File: config.mk
export PLATFORM = asap7
export DESIGN_NAME = i2s_rx
export DESIGN_NICKNAME = d
export VERILOG_FILES = /design/src/rtl/i2s_rx.sv
export SDC_FILE = /design/constraint.sdc
export NUM_CORES = 1
export LEC_CHECK = 0
export ABC_CLOCK_PERIOD_IN_PS = 210
export BUFFER_PORTS_ARGS = -buffer_cell BUFx2_ASAP7_75t_R
export CORE_UTILIZATION = 45
export CORNER = BC
export DETAILED_ROUTE_END_ITERATION = 8
export GPL_TIMING_DRIVEN = 1
export PLACE_DENSITY = 0.66
export SLEW_MARGIN = 0
export SYNTH_ARGS = -nofsm -noshare
export SYNTH_HDL_FRONTEND = slang
export SYNTH_SLANG_ARGS = --single-unit
File: constraint.sdc
# times in ps, capacitances in fF
create_clock -name sclk -period 210 [get_ports sclk]
set_input_delay 42 -clock sclk [delete_from_list [all_inputs] [get_ports sclk]]
set_output_delay 42 -clock sclk [all_outputs]
set_load 1 [all_outputs]
File: src/rtl/i2s_rx.sv
// I2S receiver: deserialises one left+right frame after each lrclk high-to-low edge.
// Optional macro I2S_RX_FRAME_CHECK_EN adds a frame_err pulse on aborted frames.
module i2s_rx #(
  parameter int BITSIZE = 24
) (
  input  logic               sclk,
  input  logic               rst,
  input  logic               lrclk,
  input  logic               sdata,
  output logic [BITSIZE-1:0] left_chan,
  output logic [BITSIZE-1:0] right_chan,
  output logic               valid,
`ifdef I2S_RX_FRAME_CHECK_EN
  output logic               frame_err,
`endif
  output logic [1:0]         dbg_state
);
  localparam int FRAME = 2 * BITSIZE;
  localparam int CW    = $clog2(FRAME + 1);

  typedef enum logic [1:0] {IDLE, ARMED, SHIFT, HOLD} state_e;

  state_e             state_q, state_d;
  logic [CW-1:0]      cnt_q, cnt_d;
  logic [FRAME-1:0]   shift_q, shift_d;
  logic [FRAME-1:0]   word;
  logic [BITSIZE-1:0] left_q, left_d, right_q, right_d;
  logic               valid_q, valid_d;
`ifdef I2S_RX_FRAME_CHECK_EN
  logic               err_q, err_d;
`endif

  // Register contents with the current bit appended; the first frame bit ends up at the MSB.
  assign word = {shift_q[FRAME-2:0], sdata};

  always_comb begin
    state_d = state_q;
    cnt_d   = cnt_q;
    shift_d = shift_q;
    left_d  = left_q;
    right_d = right_q;
    valid_d = 1'b0;
`ifdef I2S_RX_FRAME_CHECK_EN
    err_d   = 1'b0;
`endif
    case (state_q)
      IDLE, HOLD: begin
        if (lrclk) state_d = ARMED;
      end
      ARMED: begin
        if (!lrclk) begin
          state_d = SHIFT;
          shift_d = word;
          cnt_d   = CW'(1);
        end
      end
      SHIFT: begin
        if (lrclk) begin
          state_d = ARMED;
`ifdef I2S_RX_FRAME_CHECK_EN
          err_d   = 1'b1;
`endif
        end else begin
          shift_d = word;
          cnt_d   = cnt_q + CW'(1);
          if (cnt_q == CW'(FRAME - 1)) begin
            left_d  = word[FRAME-1:BITSIZE];
            right_d = word[BITSIZE-1:0];
            valid_d = 1'b1;
            state_d = HOLD;
          end
        end
      end
      default: state_d = IDLE;
    endcase
  end

  always_ff @(posedge sclk) begin
    if (rst) begin
      state_q <= IDLE;
      cnt_q   <= '0;
      shift_q <= '0;
      left_q  <= '0;
      right_q <= '0;
      valid_q <= 1'b0;
`ifdef I2S_RX_FRAME_CHECK_EN
      err_q   <= 1'b0;
`endif
    end else begin
      state_q <= state_d;
      cnt_q   <= cnt_d;
      shift_q <= shift_d;
      left_q  <= left_d;
      right_q <= right_d;
      valid_q <= valid_d;
`ifdef I2S_RX_FRAME_CHECK_EN
      err_q   <= err_d;
`endif
    end
  end

  assign left_chan  = left_q;
  assign right_chan = right_q;
  assign valid      = valid_q;
  assign dbg_state  = state_q;
`ifdef I2S_RX_FRAME_CHECK_EN
  assign frame_err  = err_q;
`endif
endmodule

* Yosys cells after proc, flatten, opt, wreduce, memory -nomap -nowiden
Cells that the tools add are included.
** Cells by class
- Bitwise gates (word level) :: 2
- Reductions and logical operators :: 9
- Eq/ne operators :: 8
- Add/subtract/negate cells :: 1
- Muxes and demuxes :: 9
** Operator list (count)
- $mux 6 :: 2
- $pmux 6 s2 :: 1
- $reduce_and 3->1 :: 3
- $mux 2 :: 4
- $add 6x1->6 const B :: 1
- $eq 6x6->1 const B :: 1
- $ne 2x2->1 const B :: 3
- $pmux 2 s3 :: 1
- $eq 2x2->1 const B :: 2
- $reduce_or 2->1 :: 2
- $ne 3x3->1 const B :: 1
- $reduce_or 3->1 :: 1
- $eq 2x1->1 const B :: 1
- $logic_not 2->1 :: 1
- $not 1->1 :: 2
- $reduce_and 2->1 :: 1
- $reduce_bool 2->1 :: 1
- $mux 1 :: 1
** Storage, ports and cells
- Output and inout bits :: 51
- Register bits :: 104
- Logic and storage cells :: 35

* Depth between registers and ports, before layout
Gate-level depths: netlist (run 1).
- Depth in word-level cells :: 4
- Depth in mapped cells :: 7

* Worst setup path after synthesis (run 1)
Ideal clock, no wire load.
- Kind :: reg-to-reg
- Start point :: register cnt_q[0]
- End point :: register left_q[10] (netlist: left_chan[10])
- Library setup time :: 15.2 ps
- Slack :: 17.5 ps
- Cell stages (with the launch flop) :: 8
- Arrival time :: 177.3 ps
- Cells stage by stage :: DFFHQNx1 -> OR4x1 -> OR4x1 -> BUFx6f -> NOR2x2 -> BUFx6f -> BUFx6f -> OA211x2
** On the way
- Word-level cells in the longest chain between the ends :: 2
** RTL lines
- start: declaration :: line 24 : logic [CW-1:0] cnt_q, cnt_d;
- start signal: assignment :: line 91 : cnt_q <= cnt_d;
- $eq 6x6->1 :: line 66 : if (cnt_q == CW'(FRAME - 1)) begin
- $reduce_and 3->1 (no line)
- end signal: assignment :: line 93 : left_q <= left_d;
- end: declaration :: line 27 : logic [BITSIZE-1:0] left_q, left_d, right_q, right_d;
Every way passes these cells.
A chain may end at the register's enable or synchronous reset.

* Final worst setup path (run 1)
- Start point :: register cnt_q[1]
- End point :: register left_q[5] (netlist: left_chan[5])
Same word-level chain as after synthesis.

==> impl_results.md, run 1 <==
* Routed wire length at 1020 um
* Register bit count reported by yosys at 104
* Fillers at 707
* Power density cells at 21900 nW/um^2
* Hpwl dp at 688 um
* Commonest cells in the netlist: INVx1_ASAP7_75t_R, DFFHQNx1_ASAP7_75t_R, OA211x2_ASAP7_75t_R
* Placer's final routability congestion estimate at 0.535
* Clock sink count at 104
* Drt via density at 6.71
* Critical setup path kind: reg -> reg
* Result of the run: complete, no violations
* Nets in the synthesized netlist at 476
* Ordered list of cells on the worst path: OR4x1, OR4x1, BUFx6f, OR3x1, OA211x2
* CTS tree: done
* M4 routing resource usage after global routing at 2.37%
* Vertical die dimension at 13.7 um
* Crit path required time at 259 ps
* Compound-Gate Fraction of Synth Area at 24.4%
* Final hold violations at 0
* # DRC at 0
* Actual transition at the worst max-transition pin at 55.5 ps
* Slowest stage delay, CP at 46 ps
* Cell with the most instances after synthesis: INVx1_ASAP7_75t_R
* Ys async rst share at 0%
* Global-route usage over all layers at 7.04%
* Max capacitance violation total at 0
* Deepest level of the CTS H-tree at 3
* Main combinational cell family by area after synthesis: compound AO/OA/AOI/OAI gates
* GR peak layer: M2
* Cell occurring most often along the worst timing path: OR4x1_ASAP7_75t_R
* Clock-pin slew on the worst setup and hold paths at 22 ps
* WL/cell at 1.69 um
* Width of the chip at 13.7 um
* Port-buffer cells at 54
* GRT overflow at 0
* Fraction of final layout cells with drive strength greater than 1 at 37.7%
* Top cells by area, synth: DFFHQNx1_ASAP7_75t_R, OA211x2_ASAP7_75t_R, INVx1_ASAP7_75t_R
* Count of standard-cell rows at 42
* Number of global-route vias before repair at 3732
* Die Outline Area at 187 sq um
* DRC marker count from the first detailed-route iteration at 174
* Skew-Pair Late Insertion Delay at 50 ps
* Area share of fa/ha/maj cells after synthesis at 0%
* Total iterations of the first detailed-routing run at 4
* Library cells used by synthesis at 19
* Maximum clock skew at final layout at 3.84 ps
* Global-route wire length before repair at 1700 um
* Most area-hungry cell type in the Yosys netlist: DFFHQNx1_ASAP7_75t_R
* Max Freq at 4990 MHz
* Hold crit path type: in -> reg
* Worst slew margin at 82.7%
* Area grow syn2layout at 12.6%
* Worst-path fanout max at 25
* M3 capacity usage during global routing at 12.8%
* Ys Warns at 1
* CTS max path bufs at 2
* Post-route antenna net violation count at 0
* Top flip-flop cell by instance count after synthesis: DFFHQNx1_ASAP7_75t_R
* # nets final at 521
* Worst setup slack for register-to-register paths at 10 ps
* Boundary pin count at 55
* Static leakage at 0.0465 uW
* Root buffer cell: BUFx4_ASAP7_75t_R
* Post-synthesis instance area at 61.3 sq um
* Starting density of the core at 46.6%
* Fraction of M2 tracks used by global routing at 16.6%
* Sequential cell area fraction in the yosys report at 49.4%
* PnR Total Power at 1510 uW
* Mean area per synthesized cell at 0.130 sq um
* Setup repair after global routing missed its margin: false
* Antenna cell count at 0
* CP Data Arrival Time at 249 ps
* Post-synthesis share of cell area spent on and, or, nand and nor gates at 12.8%
* Total CTS buffers at 9
* Share of the cycle needed by the critical path after routing at 95.4%
* Post-Route Setup TNS at 0 ps
* Element type at the critical path end: register
* Vias at 4066
* Startpoint kind of the worst setup timing path: register
* CORE AREA at 132 sq um
* Total of cells resized after clock tree synthesis at 0
* Synthesized instance count at 472
* Slew Limit Fails at 0
* Number of buffers added for setup after CTS at 0
* Min cycle time layout at 200 ps
* Highest ir drop seen on vdd at 0.00660 V
* Setup-violating endpoint count in the final report at 0
* Pin count of the biggest net entering global routing at 37
* Number of hold buffers added after cts at 0
* Post-synth top area share at 49.4%
* Post-synthesis xor/xnor area fraction at 0.261%
* Cell with the biggest individual delay on the critical path: DFFHQNx1_ASAP7_75t_R
==> layer usage <==
metal,vias to the layer above,wire (um)
M5,0,35
M6,0,0
M3,206,459
M7,-,0
M2,2158,441
M4,39,87
M1,1663,-
==> final timing paths <==
| check | depth (start not counted) | startpoint | to |
|---|---|---|---|
| max | 5 | cnt_q[1]$_SDFFE_PP0P_ | left_chan[5]$_SDFFE_PP0P_ |
| min | 2 | rst | dbg_state[0]$_SDFFE_PP0P_ |
| max reg2reg | 5 | cnt_q[1]$_SDFFE_PP0P_ | left_chan[5]$_SDFFE_PP0P_ |
| min reg2reg | 1 | cnt_q[3]$_SDFFE_PP0P_ | cnt_q[3]$_SDFFE_PP0P_ |
==> layout by cell type (no fill, tap or decap) <==
cell type	instances
INVx1_ASAP7_75t_R	104
DFFHQNx1_ASAP7_75t_R	104
OA211x2_ASAP7_75t_R	100
BUFx2_ASAP7_75t_R	54
OR3x1_ASAP7_75t_R	52
AO21x1_ASAP7_75t_R	28
NAND2x1_ASAP7_75t_R	27
BUFx3_ASAP7_75t_R	13
BUFx4_ASAP7_75t_R	9
BUFx6f_ASAP7_75t_R	6
AND3x1_ASAP7_75t_R	3
OA21x2_ASAP7_75t_R	3
BUFx24_ASAP7_75t_R	3
OR4x1_ASAP7_75t_R	2
AOI21x1_ASAP7_75t_R	2
AND2x2_ASAP7_75t_R	2
INVx5_ASAP7_75t_R	2
XOR2x2_ASAP7_75t_R	1
INVx2_ASAP7_75t_R	1
NOR2x2_ASAP7_75t_R	1
AO32x1_ASAP7_75t_R	1
AOI211x1_ASAP7_75t_R	1
NOR3x1_ASAP7_75t_R	1
BUFx4f_ASAP7_75t_R	1
BUFx12_ASAP7_75t_R	1
==> through the flow <==
stage | cell area, sq um | std cells | hold WS [ps] | setup WS (ps) | utilization [%]
6_report | 69.1 | 606 | 2.64 | 9.72 | 52.5
5_1_grt | 69.1 | 606 | 0.472 | 4.53 | 52.5
4_1_cts | 69.1 | 606 | 0.967 | 10.7 | 52.5
3_5_place_dp | 66.3 | 590 | 42.6 | 6.67 | 50.4
3_3_place_gp | 66.3 | 590 | 42.7 | 11.1 | 50.4
2_1_floorplan | 61.3 | 472 | 36.7 | 17.5 | -
==> state kept, by name, indices dropped and copies added (netlist names) <==
register / flops
shift_q: 47
left_chan: 24
right_chan: 24
cnt_q: 6
dbg_state: 2
valid: 1
==> layout make-up <==
type,instances,area (sq um),area share [%]
Tap cell,84,2.45,3.55
Timing Repair Buffer,73,5.95,8.61
Multi-Input combinational cell,224,23.0,33.2
Inverter,105,4.61,6.67
Sequential cell,104,30.3,43.9
Clock inverter,2,0.204,0.295
Clock buffer,14,2.58,3.74
==> logic make-up (layout without fill, tap and decap cells) <==
family	count (synthesis)	in the layout
compound gates	135	135
xor+xnor	1	1
buf+inv	144	194
simple gates	88	88
flops	104	104
==> critical path, delay by kind of cell (launching register included) <==
family	cells	cell delay, ps
flops	1	46
buf+inv	1	27
simple gates	3	97
compound gates	1	25
==> power by group <==
part	internal [uW]	switching [uW]
Sequential	776	12.1
Clock	344	263
Combinational	54.0	63.2
(Power assumes the default switching activity.)
==> run 2: changes to the inputs <==
--- a/config.mk
+++ b/config.mk
@@ -5,7 +5,7 @@
 export SDC_FILE = /design/constraint.sdc
 export NUM_CORES = 1
 export LEC_CHECK = 0
-export ABC_CLOCK_PERIOD_IN_PS = 210
+export ABC_CLOCK_PERIOD_IN_PS = 260
 export BUFFER_PORTS_ARGS = -buffer_cell BUFx2_ASAP7_75t_R
 export CORE_UTILIZATION = 45
 export CORNER = BC
==> constraint.sdc (replaced) <==
# times in ps, capacitances in fF
create_clock -name sclk -period 260 [get_ports sclk]
set_input_delay 52 -clock sclk [delete_from_list [all_inputs] [get_ports sclk]]
set_output_delay 52 -clock sclk [all_outputs]
set_load 1 [all_outputs]
==> run 2 against run 1 <==
Via count rose by 0.91%. Final area fell by 2.4%. Critical endpoint is now left_chan[22]$_SDFFE_PP0P_. Largest cell class unchanged. Maximum frequency fell by 13%. Combinational power shrank 20%.
==> impl_results.md, run 2 (synthesis results as in run 1) <==
* Worst slew margin at 67.8% (was 82.7%)
* Fraction of final layout cells with drive strength greater than 1 at 36.9% (was 37.7%)
* Setup repair after global routing missed its margin: false (unchanged)
* Share of the cycle needed by the critical path after routing at 88.7% (was 95.4%)
* Root buffer cell: BUFx4_ASAP7_75t_R (unchanged)
* Skew-Pair Late Insertion Delay at 49 ps (was 50 ps)
* Starting density of the core at 46.6% (unchanged)
* # DRC at 0 (unchanged)
* Total of cells resized after clock tree synthesis at 0 (unchanged)
* Most used cells in the layout excluding fill and tap cells: INVx1_ASAP7_75t_R, DFFHQNx1_ASAP7_75t_R, OA211x2_ASAP7_75t_R (unchanged)
* Global-route wire length before repair at 1690 um (was 1700 um)
* Global-route usage over all layers at 7.06% (was 7.04%)
* Number of buffers added for setup after CTS at 0 (unchanged)
* Routed wire length at 1000 um (was 1020 um)
* Crit path required time at 309 ps (was 259 ps)
* Deepest level of the CTS H-tree at 3 (unchanged)
* CTS tree: done (unchanged)
* Final standard cell utilization of the core at 51.2% (was 52.5%)
* CORE AREA at 132 sq um (unchanged)
* Hpwl dp at 647 um (was 688 um)
* Pin count of the biggest net entering global routing at 53 (was 37)
* Total CTS buffers at 9 (unchanged)
* Min cycle time layout at 231 ps (was 200 ps)
* Total iterations of the first detailed-routing run at 4 (unchanged)
* PnR Total Power at 1080 uW (was 1510 uW)
* Post-Route Setup TNS at 0 ps (unchanged)
* Vertical die dimension at 13.7 um (unchanged)
* Area grow syn2layout at 9.96% (was 12.6%)
* Number of hold buffers added after cts at 0 (unchanged)
* Vias at 4103 (was 4066)
* Power density cells at 15900 nW/um^2 (was 21900 nW/um^2)
* Flip-flop count of the largest register after layout at 47 (unchanged)
* Boundary pin count at 55 (unchanged)
* Width of the chip at 13.7 um (unchanged)
* Element type at the critical path end: register (unchanged)
* Die Outline Area at 187 sq um (unchanged)
* Max Freq at 4340 MHz (was 4990 MHz)
* Setup Slack @ Placement at 27.1 ps (was 6.67 ps)
* Post-route antenna net violation count at 0 (unchanged)
* Maximum clock skew at final layout at 3.28 ps (was 3.84 ps)
* CP Data Arrival Time at 280 ps (was 249 ps)
* Drt via density at 6.85 (was 6.71)
* # nets final at 514 (was 521)
* Final std cells w/o fill at 599 (was 606)
* Antenna cell count at 0 (unchanged)
* Result of the run: complete, no violations (unchanged)
* Cell count after placement at 583 (was 590)
* Count of standard-cell rows at 42 (unchanged)
* Placer's final routability congestion estimate at 0.521 (was 0.535)
* Port-buffer cells at 54 (unchanged)
* Clock-pin slew on the worst setup and hold paths at 22 ps (about the same)
* Slew Limit Fails at 0 (unchanged)
* Highest ir drop seen on vdd at 0.00440 V (was 0.00660 V)
* CTS max path bufs at 2 (unchanged)
* Worst-path fanout max at 52 (was 25)
* Clock sink count at 104 (unchanged)
* Static leakage at 0.0442 uW (was 0.0465 uW)
* Hold crit path type: in -> reg (unchanged)
* Actual transition at the worst max-transition pin at 103 ps (was 55.5 ps)
* Critical setup path kind: reg -> reg (unchanged)
* Largest reg by FF count: shift_q (unchanged)
* Crit path setup slack, layout at 29.5 ps (was 9.72 ps)
* Max capacitance violation total at 0 (unchanged)
* WL/cell at 1.68 um (was 1.69 um)
* Number of global-route vias before repair at 3769 (was 3732)
* DRC marker count from the first detailed-route iteration at 100 (was 174)
* Startpoint kind of the worst setup timing path: register (unchanged)
* GRT overflow at 0 (unchanged)
* Setup-violating endpoint count in the final report at 0 (unchanged)
* Final hold violations at 0 (unchanged)
==> run 2: cell types whose count changed in the layout (fill, tap and decap cells not counted) <==
cell,delta
BUFx3_ASAP7_75t_R,-7
INVx5_ASAP7_75t_R,-2
BUFx2_ASAP7_75t_R,+1
BUFx24_ASAP7_75t_R,-3
BUFx4f_ASAP7_75t_R,+3
INVx3_ASAP7_75t_R,+1
==> run 2: where the power goes <==
| part | switching (uW) | internal (uW) | total, uW |
|---|---|---|---|
| Combinational | 50.0 | 43.3 | 93.3 |
| Clock | 192 | 153 | 345 |
| Sequential | 10.4 | 627 | 637 |
| Total | 252 | 823 | 1080 |
==> run 2: layout make-up <==
| cell class | instances | area (sq um) |
|---|---|---|
| Clock buffer | 15 | 1.69 |
| Clock inverter | 1 | 0.0729 |
| Fill cell | 732 | 64.2 |
| Inverter | 105 | 4.61 |
| Multi-Input combinational cell | 224 | 23.0 |
| Sequential cell | 104 | 30.3 |
| Tap cell | 84 | 2.45 |
| Timing Repair Buffer | 66 | 5.34 |
==> run 2: through the flow <==
step                instance area (sq um)  hold slack [ps]
finish                               67.4             12.8
global route                         67.4             9.28
CTS                                  67.4             11.2
detailed placement                   65.7             42.6
global placement                     65.7             42.8
floorplan                            61.3             40.7
==> run 2: routing by layer <==
layer	routed length [um]	GRT usage [%]
M7	0	0
M6	0	0
M5	39	3.02
M4	81	2.74
M3	435	12.0
M2	447	17.3
==> run 2: path summary, 6_finish.rpt <==
check                           cells past startpoint                   from                    endpoint  slack [ps]
worst max register to register                      5  cnt_q[0]$_SDFFE_PP0P_  left_chan[22]$_SDFFE_PP0P_          29
worst min-delay path                                2                    rst       cnt_q[2]$_SDFFE_PP0P_          13
worst min register to register                      1  cnt_q[3]$_SDFFE_PP0P_       cnt_q[3]$_SDFFE_PP0P_          44
worst max-delay path                                5  cnt_q[0]$_SDFFE_PP0P_  left_chan[22]$_SDFFE_PP0P_          29
==> run 2: critical path: stages (launching register included) <==
cell and delay, ps:
DFFHQNx1_ASAP7_75t_R 48, OR4x1_ASAP7_75t_R 32, OR4x1_ASAP7_75t_R 35, BUFx3_ASAP7_75t_R 46, OR3x1_ASAP7_75t_R 29, OA211x2_ASAP7_75t_R 25
==> run 3: changes to the inputs <==
--- a/config.mk
+++ b/config.mk
@@ -5,13 +5,13 @@
 export SDC_FILE = /design/constraint.sdc
 export NUM_CORES = 1
 export LEC_CHECK = 0
-export ABC_CLOCK_PERIOD_IN_PS = 260
+export ABC_CLOCK_PERIOD_IN_PS = 200
 export BUFFER_PORTS_ARGS = -buffer_cell BUFx2_ASAP7_75t_R
 export CORE_UTILIZATION = 45
 export CORNER = BC
 export DETAILED_ROUTE_END_ITERATION = 8
 export GPL_TIMING_DRIVEN = 1
-export PLACE_DENSITY = 0.66
+export PLACE_DENSITY_LB_ADDON = 0.3
 export SLEW_MARGIN = 0
 export SYNTH_ARGS = -nofsm -noshare
 export SYNTH_HDL_FRONTEND = slang
==> constraint.sdc (replaced) <==
# times in ps, capacitances in fF
create_clock -name sclk -period 200 [get_ports sclk]
set_input_delay 40 -clock sclk [delete_from_list [all_inputs] [get_ports sclk]]
set_output_delay 40 -clock sclk [all_outputs]
set_load 1 [all_outputs]
==> run 3 against run 2 <==
Clock skew is 0.30 ps lower. Clock-buffer cell count shrank 1. Wire length shrank 1.8%. Sequential power rose by 30%.
==> impl_results.md, run 3 (synthesis results as in run 1) <==
* Result of the run: complete, no violations (unchanged)
* Vias at 4073 (was 4103)
* Port-buffer cells at 54 (unchanged)
* DRC marker count from the first detailed-route iteration at 105 (was 100)
* Hpwl dp at 651 um (was 647 um)
* Final hold violations at 0 (unchanged)
* Routed wire length at 986 um (was 1000 um)
* Actual transition at the worst max-transition pin at 86.4 ps (was 103 ps)
* Post-route antenna net violation count at 0 (unchanged)
* Max Freq at 5120 MHz (was 4340 MHz)
* Starting density of the core at 46.6% (unchanged)
* WL/cell at 1.62 um (was 1.68 um)
* CTS max path bufs at 2 (unchanged)
* Antenna cell count at 0 (unchanged)
* Fraction of power consumed by sequential logic at 61.6% (was 59.3%)
* Root buffer cell: BUFx4_ASAP7_75t_R (unchanged)
* Startpoint kind of the worst setup timing path: register (unchanged)
* Clock Power Share at 29.3% (was 32.0%)
* Pin count of the biggest net entering global routing at 73 (was 53)
* Min cycle time layout at 195 ps (was 231 ps)
* Crit path required time at 248 ps (was 309 ps)
* Static leakage at 0.0452 uW (was 0.0442 uW)
* Total of cells resized after clock tree synthesis at 0 (unchanged)
* Cells on worst reg2reg path at 5 (unchanged)
* Vertical die dimension at 13.7 um (unchanged)
* CORE AREA at 132 sq um (unchanged)
* Skew-Pair Late Insertion Delay at 48 ps (was 49 ps)
* Critical setup path kind: reg -> reg (unchanged)
* Total iterations of the first detailed-routing run at 4 (unchanged)
* Boundary pin count at 55 (unchanged)
* # nets final at 525 (was 514)
* # DRC at 0 (unchanged)
* Clock sink count at 104 (unchanged)
* GRT overflow at 0 (unchanged)
* Hold crit path type: in -> reg (unchanged)
* Clock-pin slew on the worst setup and hold paths at 20 ps (was 22 ps)
* Count of standard-cell rows at 42 (unchanged)
* Width of the chip at 13.7 um (unchanged)
* Slew Limit Fails at 0 (unchanged)
* Share of the cycle needed by the critical path after routing at 97.6% (was 88.7%)
* Global-route usage over all layers at 6.84% (was 7.06%)
* Switching power total at 316 uW (was 252 uW)
* Fraction of final layout cells with drive strength greater than 1 at 38.0% (was 36.9%)
* CTS tree: done (unchanged)
* Global-route wire length before repair at 1650 um (was 1690 um)
* Number of stages on the worst hold path at 2 (unchanged)
* Final standard cell utilization of the core at 51.6% (was 51.2%)
* Area grow syn2layout at 10.8% (was 9.96%)
* Drt via density at 6.70 (was 6.85)
* Setup-violating endpoint count in the final report at 0 (unchanged)
* Post-Route Setup TNS at 0 ps (unchanged)
* Most used cells in the layout excluding fill and tap cells: INVx1_ASAP7_75t_R, DFFHQNx1_ASAP7_75t_R, OA211x2_ASAP7_75t_R (unchanged)
* Die Outline Area at 187 sq um (unchanged)
* Setup repair after global routing missed its margin: false (unchanged)
* Worst slew margin at 73.0% (was 67.8%)
* Worst-path fanout max at 26 (was 52)
* Placer's final routability congestion estimate at 0.531 (was 0.521)
* CP Data Arrival Time at 243 ps (was 280 ps)
* Combinational share of power at 9.2% (was 8.7%)
* Highest ir drop seen on vdd at 0.00567 V (was 0.00440 V)
* Internal Pwr Total at 1030 uW (was 823 uW)
* Power density cells at 19800 nW/um^2 (was 15900 nW/um^2)
* Maximum clock skew at final layout at 2.98 ps (was 3.28 ps)
* Deepest level of the CTS H-tree at 3 (unchanged)
* Net switching share of the total power at 23.5% (about the same)
* Element type at the critical path end: register (unchanged)
* Number of global-route vias before repair at 3754 (was 3769)
* Largest reg by FF count: shift_q (unchanged)
* Flip-flop count of the largest register after layout at 47 (unchanged)
* Max capacitance violation total at 0 (unchanged)
* Total CTS buffers at 9 (unchanged)
==> run 3: layout make-up <==
| type | count | area (sq um) |
|---|---|---|
| Multi-Input combinational cell | 224 | 23.0 |
| Fill cell | 703 | 63.7 |
| Timing Repair Buffer | 77 | 6.23 |
| Tap cell | 84 | 2.45 |
| Sequential cell | 104 | 30.3 |
| Clock buffer | 14 | 1.41 |
| Inverter | 105 | 4.61 |
==> run 3: critical path, stage by stage, from the launching register on <==
cell and delay (ps):
DFFHQNx1_ASAP7_75t_R 40, OR4x1_ASAP7_75t_R 31, OR4x1_ASAP7_75t_R 41, BUFx6f_ASAP7_75t_R 25, OR3x1_ASAP7_75t_R 24, OA211x2_ASAP7_75t_R 26
==> run 3: what timing repair did <==
action | 4_1_cts | 5_1_grt
setup buffers | 0 | 0
hold buffers | 1 | 0
hold endpoints to repair | 1 | 0
==> run 3: worst paths after layout <==
check | slack, ps | startpoint | end
worst max register to register | 5 | cnt_q[2]$_SDFFE_PP0P_ | left_chan[12]$_SDFFE_PP0P_
worst max-delay path | 5 | cnt_q[2]$_SDFFE_PP0P_ | left_chan[12]$_SDFFE_PP0P_
worst min-delay path | 11 | sdata | shift_q[0]$_SDFFE_PP0P_
worst min register to register | 51 | shift_q[7]$_SDFFE_PP0P_ | shift_q[8]$_SDFFE_PP0P_
==> run 3: routing by layer <==
layer | global-route usage (%) | wire [um]
M2 | 16.0 | 416
M3 | 12.4 | 443
M4 | 2.37 | 86
M5 | 3.12 | 39
M6 | 0 | 0
M7 | 0 | 0
==> run 3: power by group through the flow <==
| stage | Clock, uW | Sequential (uW) | Combinational, uW |
|---|---|---|---|
| after floorplan | 0 | 859 | 109 |
| after global placement | 0 | 860 | 121 |
| after detailed placement | 0 | 860 | 122 |
| after CTS | 402 | 829 | 124 |
| after global routing | 425 | 829 | 130 |
| final | 394 | 829 | 123 |
==> run 3: per-stage QoR <==
stage	total power (uW)	hold slack (ps)	area (sq um)	setup WS [ps]	std cells
after detailed placement	982	51.2	66.5	3.22	593
after CTS	1350	9.41	68.0	8.20	608
after global routing	1380	8.62	68.0	1.70	608
final	1350	11.3	68.0	4.84	608
after floorplan	968	34.7	61.3	7.55	472
after global placement	981	51.3	66.5	6.91	593
